==> config.mk <==
export PLATFORM = asap7
export DESIGN_NAME = mux4_sel_reg_flat
export DESIGN_NICKNAME = d
export VERILOG_FILES = /design/src/rtl/mux4_sel_reg_pkg.sv /design/src/rtl/mux4_sel_reg_if.sv /design/src/rtl/mux4_sel_reg_mux4_comb.sv /design/src/rtl/mux4_sel_reg.sv /design/src/flat_wrapper.sv
export SDC_FILE = /design/constraint.sdc
export NUM_CORES = 1
export LEC_CHECK = 0
export BUFFER_PORTS_ARGS = -buffer_cell BUFx2_ASAP7_75t_R
export CAP_MARGIN = 40
export CORE_AREA = 1 1 5.1 5.3
export CORNER = BC
export DETAILED_ROUTE_END_ITERATION = 8
export DIE_AREA = 0 0 6.1 6.3
export RECOVER_POWER = 100
export SYNTH_ARGS = -nofsm -noshare
export SYNTH_HDL_FRONTEND = slang
export SYNTH_HIERARCHICAL = 1
export SYNTH_MINIMUM_KEEP_SIZE = 0
export SYNTH_SLANG_ARGS = --single-unit
==> constraint.sdc <==
# times in ps, capacitances in fF
create_clock -name clk -period 160 [get_ports clk]
set_input_delay 32 -clock clk [delete_from_list [all_inputs] [get_ports clk]]
set_output_delay 32 -clock clk [all_outputs]
set_load 2 [all_outputs]
==> src/rtl/mux4_sel_reg_pkg.sv <==
// Shared select-code constants and status types for the 4:1 steering mux.
// Imported by the interface, the combinational mux and the registered top.
package mux4_sel_reg_pkg;

    typedef logic [1:0] sel_t;

    localparam sel_t SEL_A = 2'b00;
    localparam sel_t SEL_B = 2'b01;
    localparam sel_t SEL_C = 2'b10;
    localparam sel_t SEL_D = 2'b11;

    // Registered status that is always clocked, whatever the output mode of z.
    typedef struct packed {
        logic valid;
        sel_t sel;
        logic changed;
    } status_t;

    localparam status_t STATUS_RESET = '{valid: 1'b0, sel: SEL_A, changed: 1'b0};

    // x is the select MSB, y the LSB.
    function automatic sel_t sel_code(input logic x, input logic y);
        return {x, y};
    endfunction

endpackage

==> src/rtl/mux4_sel_reg_if.sv <==
// Bundle of select, data, enable and status lines of the 4:1 steering mux.
// master drives the selects and data; slave is the mux itself.
interface mux4_sel_reg_if #(
    parameter int WIDTH = 1
);
    import mux4_sel_reg_pkg::*;

    logic             x;
    logic             y;
    logic [WIDTH-1:0] a;
    logic [WIDTH-1:0] b;
    logic [WIDTH-1:0] c;
    logic [WIDTH-1:0] d;
    logic             en;
    logic [WIDTH-1:0] z;
    logic             z_valid;
    sel_t             sel_q;
    logic             z_changed;

    modport master (
        output x, y, a, b, c, d, en,
        input  z, z_valid, sel_q, z_changed
    );

    modport slave (
        input  x, y, a, b, c, d, en,
        output z, z_valid, sel_q, z_changed
    );

endinterface

==> src/rtl/mux4_sel_reg_mux4_comb.sv <==
// Purely combinational 4:1 selector; the select map is complete, so there
// is no fallback branch.
module mux4_comb
    import mux4_sel_reg_pkg::*;
#(
    parameter int WIDTH = 1
) (
    input  sel_t             sel,
    input  logic [WIDTH-1:0] a,
    input  logic [WIDTH-1:0] b,
    input  logic [WIDTH-1:0] c,
    input  logic [WIDTH-1:0] d,
    output logic [WIDTH-1:0] y
);

    genvar gi;
    generate
        for (gi = 0; gi < WIDTH; gi++) begin : g_bit
            always_comb begin
                case (sel)
                    SEL_A: y[gi] = a[gi];
                    SEL_B: y[gi] = b[gi];
                    SEL_C: y[gi] = c[gi];
                    SEL_D: y[gi] = d[gi];
                endcase
            end
        end
    endgenerate

endmodule

==> src/rtl/mux4_sel_reg.sv <==
// 4:1 steering mux with registered (or pass-through) output, select echo,
// valid flag and a one-cycle change pulse on captured z.
module mux4_sel_reg
    import mux4_sel_reg_pkg::*;
#(
    parameter int WIDTH        = 1,
    parameter bit REGISTER_OUT = 1'b1
) (
    input logic           clk,
    input logic           rst_n,
    mux4_sel_reg_if.slave bus
);

    sel_t             sel;
    logic [WIDTH-1:0] mux_y;
    logic [WIDTH-1:0] z_reg;
    logic [WIDTH-1:0] z_next;
    status_t          status_reg;
    status_t          status_next;

    assign sel = sel_code(bus.x, bus.y);

    mux4_comb #(
        .WIDTH (WIDTH)
    ) u_mux (
        .sel (sel),
        .a   (bus.a),
        .b   (bus.b),
        .c   (bus.c),
        .d   (bus.d),
        .y   (mux_y)
    );

    // The change detector compares against z_reg even in pass-through mode,
    // so z_changed means the same thing for both output modes.
    always_comb begin
        z_next      = z_reg;
        status_next = status_reg;
        if (bus.en) begin
            z_next             = mux_y;
            status_next.sel    = sel;
            status_next.valid  = 1'b1;
            status_next.changed = (mux_y != z_reg) && status_reg.valid;
        end else begin
            status_next.changed = 1'b0;
        end
    end

    always_ff @(posedge clk or negedge rst_n) begin
        if (!rst_n) begin
            z_reg      <= '0;
            status_reg <= STATUS_RESET;
        end else begin
            z_reg      <= z_next;
            status_reg <= status_next;
        end
    end

    generate
        if (REGISTER_OUT) begin : g_z_reg
            assign bus.z = z_reg;
        end else begin : g_z_comb
            assign bus.z = mux_y;
        end
    endgenerate

    assign bus.z_valid   = status_reg.valid;
    assign bus.sel_q     = status_reg.sel;
    assign bus.z_changed = status_reg.changed;

`ifndef SYNTHESIS
    // An unknown select while capturing would load garbage silently.
    a_sel_known: assert property (@(posedge clk) disable iff (!rst_n)
        bus.en |-> !$isunknown({bus.x, bus.y}))
        else $error("mux4_sel_reg: unknown select while en=1");
`endif

endmodule

==> src/flat_wrapper.sv <==
// flat-port wrapper written by rule: the top's interface ports become plain ports
module mux4_sel_reg_flat import mux4_sel_reg_pkg::*;
#(
    parameter int WIDTH        = 1,
    parameter bit REGISTER_OUT = 1'b1
)
  (clk, rst_n, bus_x, bus_y, bus_a, bus_b, bus_c, bus_d, bus_en, bus_z, bus_z_valid, bus_sel_q, bus_z_changed);
  mux4_sel_reg_if #(.WIDTH(WIDTH)) bus_i ();
  input logic clk;
  input logic rst_n;
  input wire logic [$bits(bus_i.x)-1:0] bus_x;
  input wire logic [$bits(bus_i.y)-1:0] bus_y;
  input wire logic [$bits(bus_i.a)-1:0] bus_a;
  input wire logic [$bits(bus_i.b)-1:0] bus_b;
  input wire logic [$bits(bus_i.c)-1:0] bus_c;
  input wire logic [$bits(bus_i.d)-1:0] bus_d;
  input wire logic [$bits(bus_i.en)-1:0] bus_en;
  output wire logic [$bits(bus_i.z)-1:0] bus_z;
  output wire logic [$bits(bus_i.z_valid)-1:0] bus_z_valid;
  output wire logic [$bits(bus_i.sel_q)-1:0] bus_sel_q;
  output wire logic [$bits(bus_i.z_changed)-1:0] bus_z_changed;
  assign bus_i.x = bus_x;
  assign bus_i.y = bus_y;
  assign bus_i.a = bus_a;
  assign bus_i.b = bus_b;
  assign bus_i.c = bus_c;
  assign bus_i.d = bus_d;
  assign bus_i.en = bus_en;
  assign bus_z = bus_i.z;
  assign bus_z_valid = bus_i.z_valid;
  assign bus_sel_q = bus_i.sel_q;
  assign bus_z_changed = bus_i.z_changed;
  mux4_sel_reg #(.WIDTH(WIDTH), .REGISTER_OUT(REGISTER_OUT)) u_core (.clk(clk), .rst_n(rst_n), .bus(bus_i));
endmodule
==> flow_metrics.tcl, run 1 <==
set metrics [dict create \
    globalplace.congestion 0.4579 \
    initial_core_util 0.2311 \
    largest_reg_flops 2 \
    grt-ovfl-total 0 \
    ios 14 \
    fin_tns_setup_ps 0 \
    post-cts-setup-buffers 0 \
    startpoint_type "register" \
    drt_iter0_drc 1 \
    area_delta_synth_final_pct 60.76 \
    synth_top_cell_area_share 0.5000 \
    cp-end-kind "output port" \
    status "completed" \
    m3_length_um 27 \
    clock_skew_ps 0.05029 \
    tightest_slew_ps 26.81 \
    powerDensity_mw_per_mm2 20910 \
    min_period_ps 134.7 \
    clock.fmax_ghz 7.423 \
    fin_util 0.3716 \
    p_int_w 0.00009195 \
    path_class "register to output port" \
    final_antenna_net_count 0 \
    power_frac_comb 0.244 \
    fin_crit_sh 0.8420 \
    row_count 15 \
    final-setup-viol-count 0 \
    m2_length_um 19 \
    synth.distinct_cells 11 \
    clock_latency_ps 26 \
    async_flop_share 1.000 \
    grt_pass1_vias 283 \
    remaining_drc_errors 0 \
    clock_path_buffers 2 \
    synth_ff_type "DFFASRHQNx1" \
    irDropWorstVdd_mv 3.100 \
    final_max_slew_viol_count 0 \
    power_leakage_nw 2.738 \
    via_per_inst 3.420 \
    routed_wirelength_um 63 \
    critPathArrivalTime_ps 103 \
    wire_per_inst_um 0.7778 \
    synth.area.top_cells "DFFASRHQNx1, INVx1, AND2x2" \
    final.setup.worst_slack_ps 25.28 \
    clk_pin_slew_ps 9 \
    cts_tree "done" \
    yosys_warnings 34 \
    swShare 0.2784 \
    dieHeight_um 6.300 \
    finalHoldViolCount 0 \
    core_um2 16.40 \
    worstHoldPathType "primary input to async pin" \
    post-dp-hpwl_um 60 \
    grt.total_usage 0.02389 \
    critical_path.max_fanout 2 \
    required_ps 128 \
    die_area_um2 38.43 \
    die_width_um 6.100 \
    placedCellCount 76 \
    netSwitchingPower_w 0.00003547 \
    cts_num_sinks 5 \
    cts_root_buf "BUFx2" \
    synth_common_cells "INVx1, DFFASRHQNx1, AND2x2, AO21x1, NAND2x1" \
    yosysSeqAreaShare 0.5000 \
    synth_area_um2 3.791 \
    cts.htree.levels 1 \
    synth_most_common_cell "INVx1" \
    synth_top_cell_by_area "DFFASRHQNx1" \
    layout.nets 61 \
    max_cap_viol_count 0 \
    portBuffers 13 \
    seqPwrFrac 0.350 \
    grt_pass1_wl_um 109 \
    slew_headroom 0.9162 \
    synth_seq_cells 5 \
    layout-drive-gt1-share 0.4902 \
    preCtsSetupSlack_ps 16.24 \
    rsz0062_at_grt "no" \
    syn_avg_cell_area_um2 0.1307 \
    wl_m4_um 14 \
    dr.pass1.iters 2 \
    stdcell_count 81 \
    grt_max_degree 6 \
    antenna_cells 0 \
    vias 277 \
    p_clk_frac 0.407 \
    synth_cells 29 \
    numCtsBuffers 3 \
    finalPower_w 0.0001274 \
]
==> worst max-delay path: stages (launching register included) <==
cell and delay [ps]:
DFFASRHQNx1 47, INVx1 12, BUFx2 17
==> per-stage QoR <==
step | hold slack [ps] | cell area [um2]
4_1_cts | 11.35 | 6.153
5_1_grt | 11.65 | 6.094
6_report | 11.28 | 6.094
3_5_place_dp | 32.47 | 5.788
2_1_floorplan | 15.10 | 3.966
3_3_place_gp | 32.29 | 5.788
==> logic make-up (layout without fill, tap and decap cells) <==
kind of cell | Yosys count | count (layout) | synth area share
xor+xnor | 1 | 1 | 0.04615
simple gates | 8 | 8 | 0.2038
other cells | 1 | 5 | 0.01154
flops | 5 | 5 | 0.5000
compound gates | 5 | 5 | 0.1308
buf+inv | 9 | 27 | 0.1077
==> final cells by class <==
cell class                 instances  area, um2
sequential                         5      1.895
timing repair buffer              14      1.021
clock buffer                       4     0.2916
fill                              94      10.31
inverter                           9     0.4082
tie                                5     0.2187
multi-input combinational         14      1.385
tap                               30     0.8748
==> power groups by stage <==
stage | Sequential [W] | Combinational (W) | Clock (W)
final | 0.0000445 | 0.0000311 | 0.0000518
after CTS | 0.0000446 | 0.0000322 | 0.0000523
after global placement | 0.0000451 | 0.0000315 | 0
after floorplan | 0.0000450 | 0.0000195 | 0
after global routing | 0.0000447 | 0.0000329 | 0.0000536
after detailed placement | 0.0000451 | 0.0000318 | 0
==> final timing paths <==
kind,startpoint,endpoint,slack [ps],cells after the start
worst max-delay path,u_core/bus.z,bus_z,25,2
worst min-delay path,rst_n,u_core/bus.z,11,2
worst max register to register,u_core/bus.z,u_core/bus.z_changed,60,2
worst min register to register,u_core/bus.z_valid,u_core/bus.z_valid,39,1
max in group asynchronous,rst_n,u_core/bus.sel_q[0],137,2
min in group clk,bus_en,u_core/bus.z_changed,20,2
==> layout by cell type (no fill, tap or decap), drive strengths merged <==
cell	instances
INV	9
NAND2	3
AO21	3
NOR2	1
AND2	3
BUF	18
TIEHI	5
XNOR2	1
DFFASRHQN	5
AND3	1
OA211	2
==> what timing repair did <==
| item | 4_1_cts | 5_1_grt |
|---|---|---|
| hold buffers | 1 | 0 |
| endpoints found under the setup margin | 0 | 0 |
| resized for setup | 0 | 0 |
| endpoints found under the hold margin | 3 | 0 |
==> layer usage <==
metal,share of wire,vias to the layer above,track usage
M7,0,-,0
M6,0,0,0
M5,0.032,0,0.01959
M4,0.22,5,0.02867
M3,0.43,16,0.03743
M2,0.30,135,0.03616
M1,-,121,-
Power figures use the tool's default switching activity.
==> run 2, diff against run 1 <==
==> constraint.sdc (replaced) <==
# times in ps, capacitances in fF
create_clock -name clk -period 118 [get_ports clk]
set_input_delay 23.6 -clock clk [delete_from_list [all_inputs] [get_ports clk]]
set_output_delay 23.6 -clock clk [all_outputs]
set_load 2 [all_outputs]
==> flow_metrics.tcl, run 2 (synthesis results as in run 1) <==
set metrics [dict create \
    status "finished, violations left" \
    violations "setup timing" \
    critical_path.max_fanout 2 \
    dieHeight_um 6.300 \
    post-dp-hpwl_um 59.10 \
    clock_skew_ps 0.7097 \
    reg2reg_depth 3 \
    cts_num_sinks 5 \
    placedCellCount 76 \
    grt_use_m4 0.02752 \
    layout_common_cells "BUFx2, INVx1, DFFASRHQNx1, TIEHIx1, BUFx3" \
    layout-drive-gt1-share 0.5273 \
    via_per_inst 3.565 \
    clock.fmax_ghz 8.267 \
    cts_tree "done" \
    irDropWorstVdd_mv 4.522 \
    cp-end-kind "output port" \
    grt.total_usage 0.02658 \
    remaining_drc_errors 0 \
    m3_usage 0.04231 \
    area_delta_synth_final_pct 69.99 \
    largest_reg_flops 2 \
    netSwitchingPower_w 0.00004977 \
    power_frac_comb 0.274 \
    fin_util 0.3929 \
    core_um2 16.40 \
    die_area_um2 38.43 \
    routed_wirelength_um 69 \
    cts.htree.levels 1 \
    numCtsBuffers 3 \
    critPathMaxStageDelay_ps 43 \
    cp.depth 2 \
    m2_length_um 21 \
    swShare 0.2770 \
    dr.pass1.iters 2 \
    wl_m4_um 14 \
    fillCellCount 103 \
    grt-busiest-layer "M3" \
    wire_per_inst_um 0.8118 \
    worstHoldPathType "primary input to async pin" \
    initial_core_util 0.2311 \
    m2_usage 0.03715 \
    seqPwrFrac 0.333 \
    required_ps 94 \
    path_class "register to output port" \
    antenna_cells 0 \
    vias 303 \
    stdcell_count 85 \
    drt_iter0_drc 2 \
    max_cap_viol_count 0 \
    final_max_slew_viol_count 0 \
    p_int_w 0.0001299 \
    m3_length_um 28 \
    grt-ovfl-total 0 \
    startpoint_type "register" \
    grt_max_degree 6 \
    r2r_end "u_core/bus.z_changed" \
    hold-worst-slack_ps 2.687 \
    final-setup-viol-count 2 \
    fin_tns_setup_ps -3.372 \
    grt_pass1_wl_um 120 \
    critPathArrivalTime_ps 97 \
    clock_path_buffers 2 \
    path_cells "INVx1 -> BUFx3" \
    row_count 15 \
    final_antenna_net_count 0 \
    p_clk_frac 0.393 \
    regToRegStartpoint "u_core/bus.z" \
    crit_path_top_delay_cell "DFFASRHQNx1" \
    cts_root_buf "BUFx2" \
    layout.nets 65 \
    grt_pass1_vias 346 \
    fin_crit_sh 1.025 \
    critPathBufInv 2 \
    rrSetupSlack_ps 10 \
    tightest_slew_ps 24.67 \
    preCtsSetupSlack_ps -16.75 \
    min_period_ps 121.0 \
    final.setup.worst_slack_ps -2.962 \
    portBuffers 13 \
    clk_pin_slew_ps 9 \
    powerDensity_mw_per_mm2 27880 \
    startpoint "u_core/bus.z" \
    rsz0062_at_grt "yes" \
    power_leakage_nw 3.057 \
    die_width_um 6.100 \
    finalHoldViolCount 0 \
    cpLargestDelayFamily "flip-flops" \
    ios 14 \
    clock_latency_ps 26 \
    slew_headroom 0.9229 \
    final_common_cell "BUFx2" \
    globalplace.congestion 0.4573 \
]
run 2: cell count changes in the layout (fill, tap and decap cells not counted), sizes merged:
cell and change:
BUF +4
run 2: layer usage:
layer / up-vias / part of all wire
M7: - / 0
M6: 0 / 0
M5: 0 / 0.087
M4: 8 / 0.20
M3: 17 / 0.41
M2: 148 / 0.30
M1: 130 / -
run 2: power by group through the flow:
| stage | Clock [W] | Sequential (W) | Combinational, W |
|---|---|---|---|
| 2_1_floorplan | 0 | 0.0000610 | 0.0000264 |
| 6_report | 0.0000706 | 0.0000599 | 0.0000492 |
| 4_1_cts | 0.0000719 | 0.0000599 | 0.0000472 |
| 3_3_place_gp | 0 | 0.0000612 | 0.0000427 |
| 3_5_place_dp | 0 | 0.0000612 | 0.0000430 |
| 5_1_grt | 0.0000739 | 0.0000601 | 0.0000521 |
run 2: how the worst max path moves through the flow:
stage                                       to  slack (ps)
after global placement    u_core/bus.z_changed         -17
after CTS                          bus_z_valid          -4
after detailed placement  u_core/bus.z_changed         -17
after global routing                     bus_z          -6
after floorplan           u_core/bus.z_changed           3
final                                    bus_z          -3
run 2: cell type report:
class | instances | area (um2) | area share
repair buffers | 18 | 1.371 | 0.2127
flip-flops and latches | 5 | 1.895 | 0.2941
well taps | 30 | 0.8748 | 0.1357
multi-input cells | 14 | 1.385 | 0.2149
inverters | 9 | 0.4082 | 0.06335
clock buffers | 4 | 0.2916 | 0.04525
tie cells | 5 | 0.2187 | 0.03394
run 2: repair_timing:
item                       4_1_cts  5_1_grt
setup endpoints to repair        2        3
pin swaps                        0        0
setup buffers                    1        3
hold buffers                     1        0
gates cloned                     0        0
resized for setup                2        0
hold endpoints to repair         5        0
run 2: per-stage QoR:
stage	power, W	cell area [um2]
CTS	0.0001791	6.269
detailed placement	0.0001042	5.788
floorplan	0.00008741	3.966
global placement	0.0001039	5.788
global route	0.0001861	6.444
finish	0.0001797	6.444
run 2: worst reg2reg max path, stage delays in order, from the launching register on:
cell,delay (ps)
DFFASRHQNx1,43
BUFx3,16
XNOR2x1,15
AND3x2,20
==> run 3, diff against run 2 <==
--- a/config.mk
+++ b/config.mk
@@ -7,10 +7,13 @@
 export LEC_CHECK = 0
 export BUFFER_PORTS_ARGS = -buffer_cell BUFx2_ASAP7_75t_R
 export CAP_MARGIN = 40
-export CORE_AREA = 1 1 5.1 5.3
+export CELL_PAD_IN_SITES_DETAIL_PLACEMENT = 1
+export CELL_PAD_IN_SITES_GLOBAL_PLACEMENT = 2
+export CORE_UTILIZATION = 23
 export CORNER = BC
 export DETAILED_ROUTE_END_ITERATION = 8
-export DIE_AREA = 0 0 6.1 6.3
+export GPL_TIMING_DRIVEN = 0
+export PLACE_DENSITY_LB_ADDON = 0.1
 export RECOVER_POWER = 100
 export SYNTH_ARGS = -nofsm -noshare
 export SYNTH_HDL_FRONTEND = slang
==> flow_metrics.tcl, run 3 (synthesis results as in run 1) <==
set metrics [dict create \
    ios 14 \
    row_count 14 \
    multi_input_area_um2 1.385 \
    min_period_ps 119.9 \
    grt.total_usage 0.03008 \
    fin_area_um2 6.328 \
    wl_m4_um 9 \
    wire_per_inst_um 0.8902 \
    portBuffers 13 \
    clock.fmax_ghz 8.339 \
    grt_pass1_wl_um 125 \
    post-dp-hpwl_um 64.40 \
    globalplace.congestion 0.4791 \
    cts_tree "done" \
    cts_num_sinks 5 \
    m3_length_um 32 \
    drt_iter0_drc 5 \
    grt_max_degree 6 \
    final-setup-viol-count 2 \
    largest_reg_flops 2 \
    clock_latency_ps 26 \
    placed_cell_area_um2 5.730 \
    fin_tns_setup_ps -2.518 \
    final.setup.worst_slack_ps -1.919 \
    cts_root_buf "BUFx2" \
    dr.pass1.iters 2 \
    fin_crit_sh 1.016 \
    clk_pin_slew_ps 9 \
    clock_path_buffers 2 \
    final_common_cell "BUFx2" \
    power_leakage_nw 3.036 \
    vias 297 \
    critPathArrivalTime_ps 96 \
    critical_path.max_fanout 2 \
    finalPower_w 0.0001783 \
    final_max_slew_viol_count 0 \
    area_delta_synth_final_pct 66.91 \
    path_class "register to output port" \
    cts.htree.levels 1 \
    max_cap_viol_count 0 \
    finalHoldViolCount 0 \
    irDropWorstVdd_mv 3.936 \
    via_per_inst 3.622 \
    regToRegStartpoint "u_core/bus.z" \
    tightest_slew_ps 24.56 \
    startpoint_type "register" \
    layout-drive-gt1-share 0.5185 \
    violations "setup timing" \
    layout.nets 64 \
    powerDensity_mw_per_mm2 28180 \
    die_area_um2 36.71 \
    remaining_drc_errors 0 \
    antenna_cells 0 \
    core_um2 15.10 \
    grt_pass1_vias 331 \
    rrSetupSlack_ps 10 \
    final_antenna_net_count 0 \
    grt-ovfl-total 0 \
    clock_skew_ps 0.04158 \
    seqCellArea_um2 1.895 \
    status "finished, violations left" \
    m2_length_um 25 \
    reg2reg_depth 3 \
    r2r_end "u_core/bus.z_changed" \
    initial_core_util 0.2510 \
    layout_common_cells "BUFx2, INVx1, BUFx3, DFFASRHQNx1, TIEHIx1" \
    fillCellCount 117 \
    worstHoldPathType "primary input to async pin" \
    required_ps 94 \
    slew_headroom 0.9232 \
    rsz0062_at_grt "yes" \
    dieHeight_um 6.059 \
    routed_wirelength_um 73 \
    die_width_um 6.059 \
    cp-end-kind "output port" \
    numCtsBuffers 3 \
]
[run 3: cell count changes in the layout (fill, tap and decap cells not counted)]
cell | previous run | this run
BUFx2 | 18 | 16
BUFx3 | 4 | 5
[run 3: power breakdown]
group | switching [W] | internal, W
Combinational | 0.0000212 | 0.0000269
Sequential | 0.00000224 | 0.0000577
Clock | 0.0000260 | 0.0000444
Total | 0.0000494 | 0.000129
[run 3: metal layers]
layer | share of wire | global-route usage | up-vias
M7 | 0 | 0 | -
M5 | 0.082 | 0.03681 | 0
M6 | 0 | 0 | 0
M1 | - | - | 127
M3 | 0.44 | 0.04845 | 16
M2 | 0.34 | 0.04550 | 147
M4 | 0.12 | 0.02267 | 7
[run 3: cell type report]
class | instances | area share
timing repair buffer | 17 | 0.2074
multi-input combinational | 14 | 0.2189
inverter | 9 | 0.06452
sequential | 5 | 0.2995
tap | 28 | 0.1290
clock buffer | 4 | 0.04608
tie | 5 | 0.03456
[run 3: worst max-delay path by stage]
stage                 start                   end  slack (ps)  cells after the start
3_5_place_dp          bus_x  u_core/bus.z_changed         -17                      6
3_3_place_gp          bus_x  u_core/bus.z_changed         -16                      6
5_1_grt        u_core/bus.z                 bus_z          -5                      2
6_report       u_core/bus.z                 bus_z          -2                      2
4_1_cts        u_core/bus.z                 bus_z          -2                      2
2_1_floorplan         bus_c  u_core/bus.z_changed           3                      5
[run 3: worst max-delay path, cell delays in order, from the launching register on]
cell and delay (ps):
DFFASRHQNx1 43, INVx1 12, BUFx3 15
[run 3: timing repair]
item / CTS / global route
endpoints found under the setup margin: 2 / 4
hold endpoints to repair: 5 / 0
gates resized for setup: 2 / 2
setup buffers: 2 / 1
hold buffers: 1 / 0
[run 3: stage by stage]
stage               utilization  instances  setup slack [ps]  hold slack (ps)
floorplan                     -         33             3.174            6.697
global placement         0.3793         74            -16.43            23.84
detailed placement       0.3793         74            -17.45            23.96
CTS                      0.4170         81            -2.338            2.893
global route             0.4189         82            -4.998            2.053
finish                   0.4189         82            -1.919            3.226
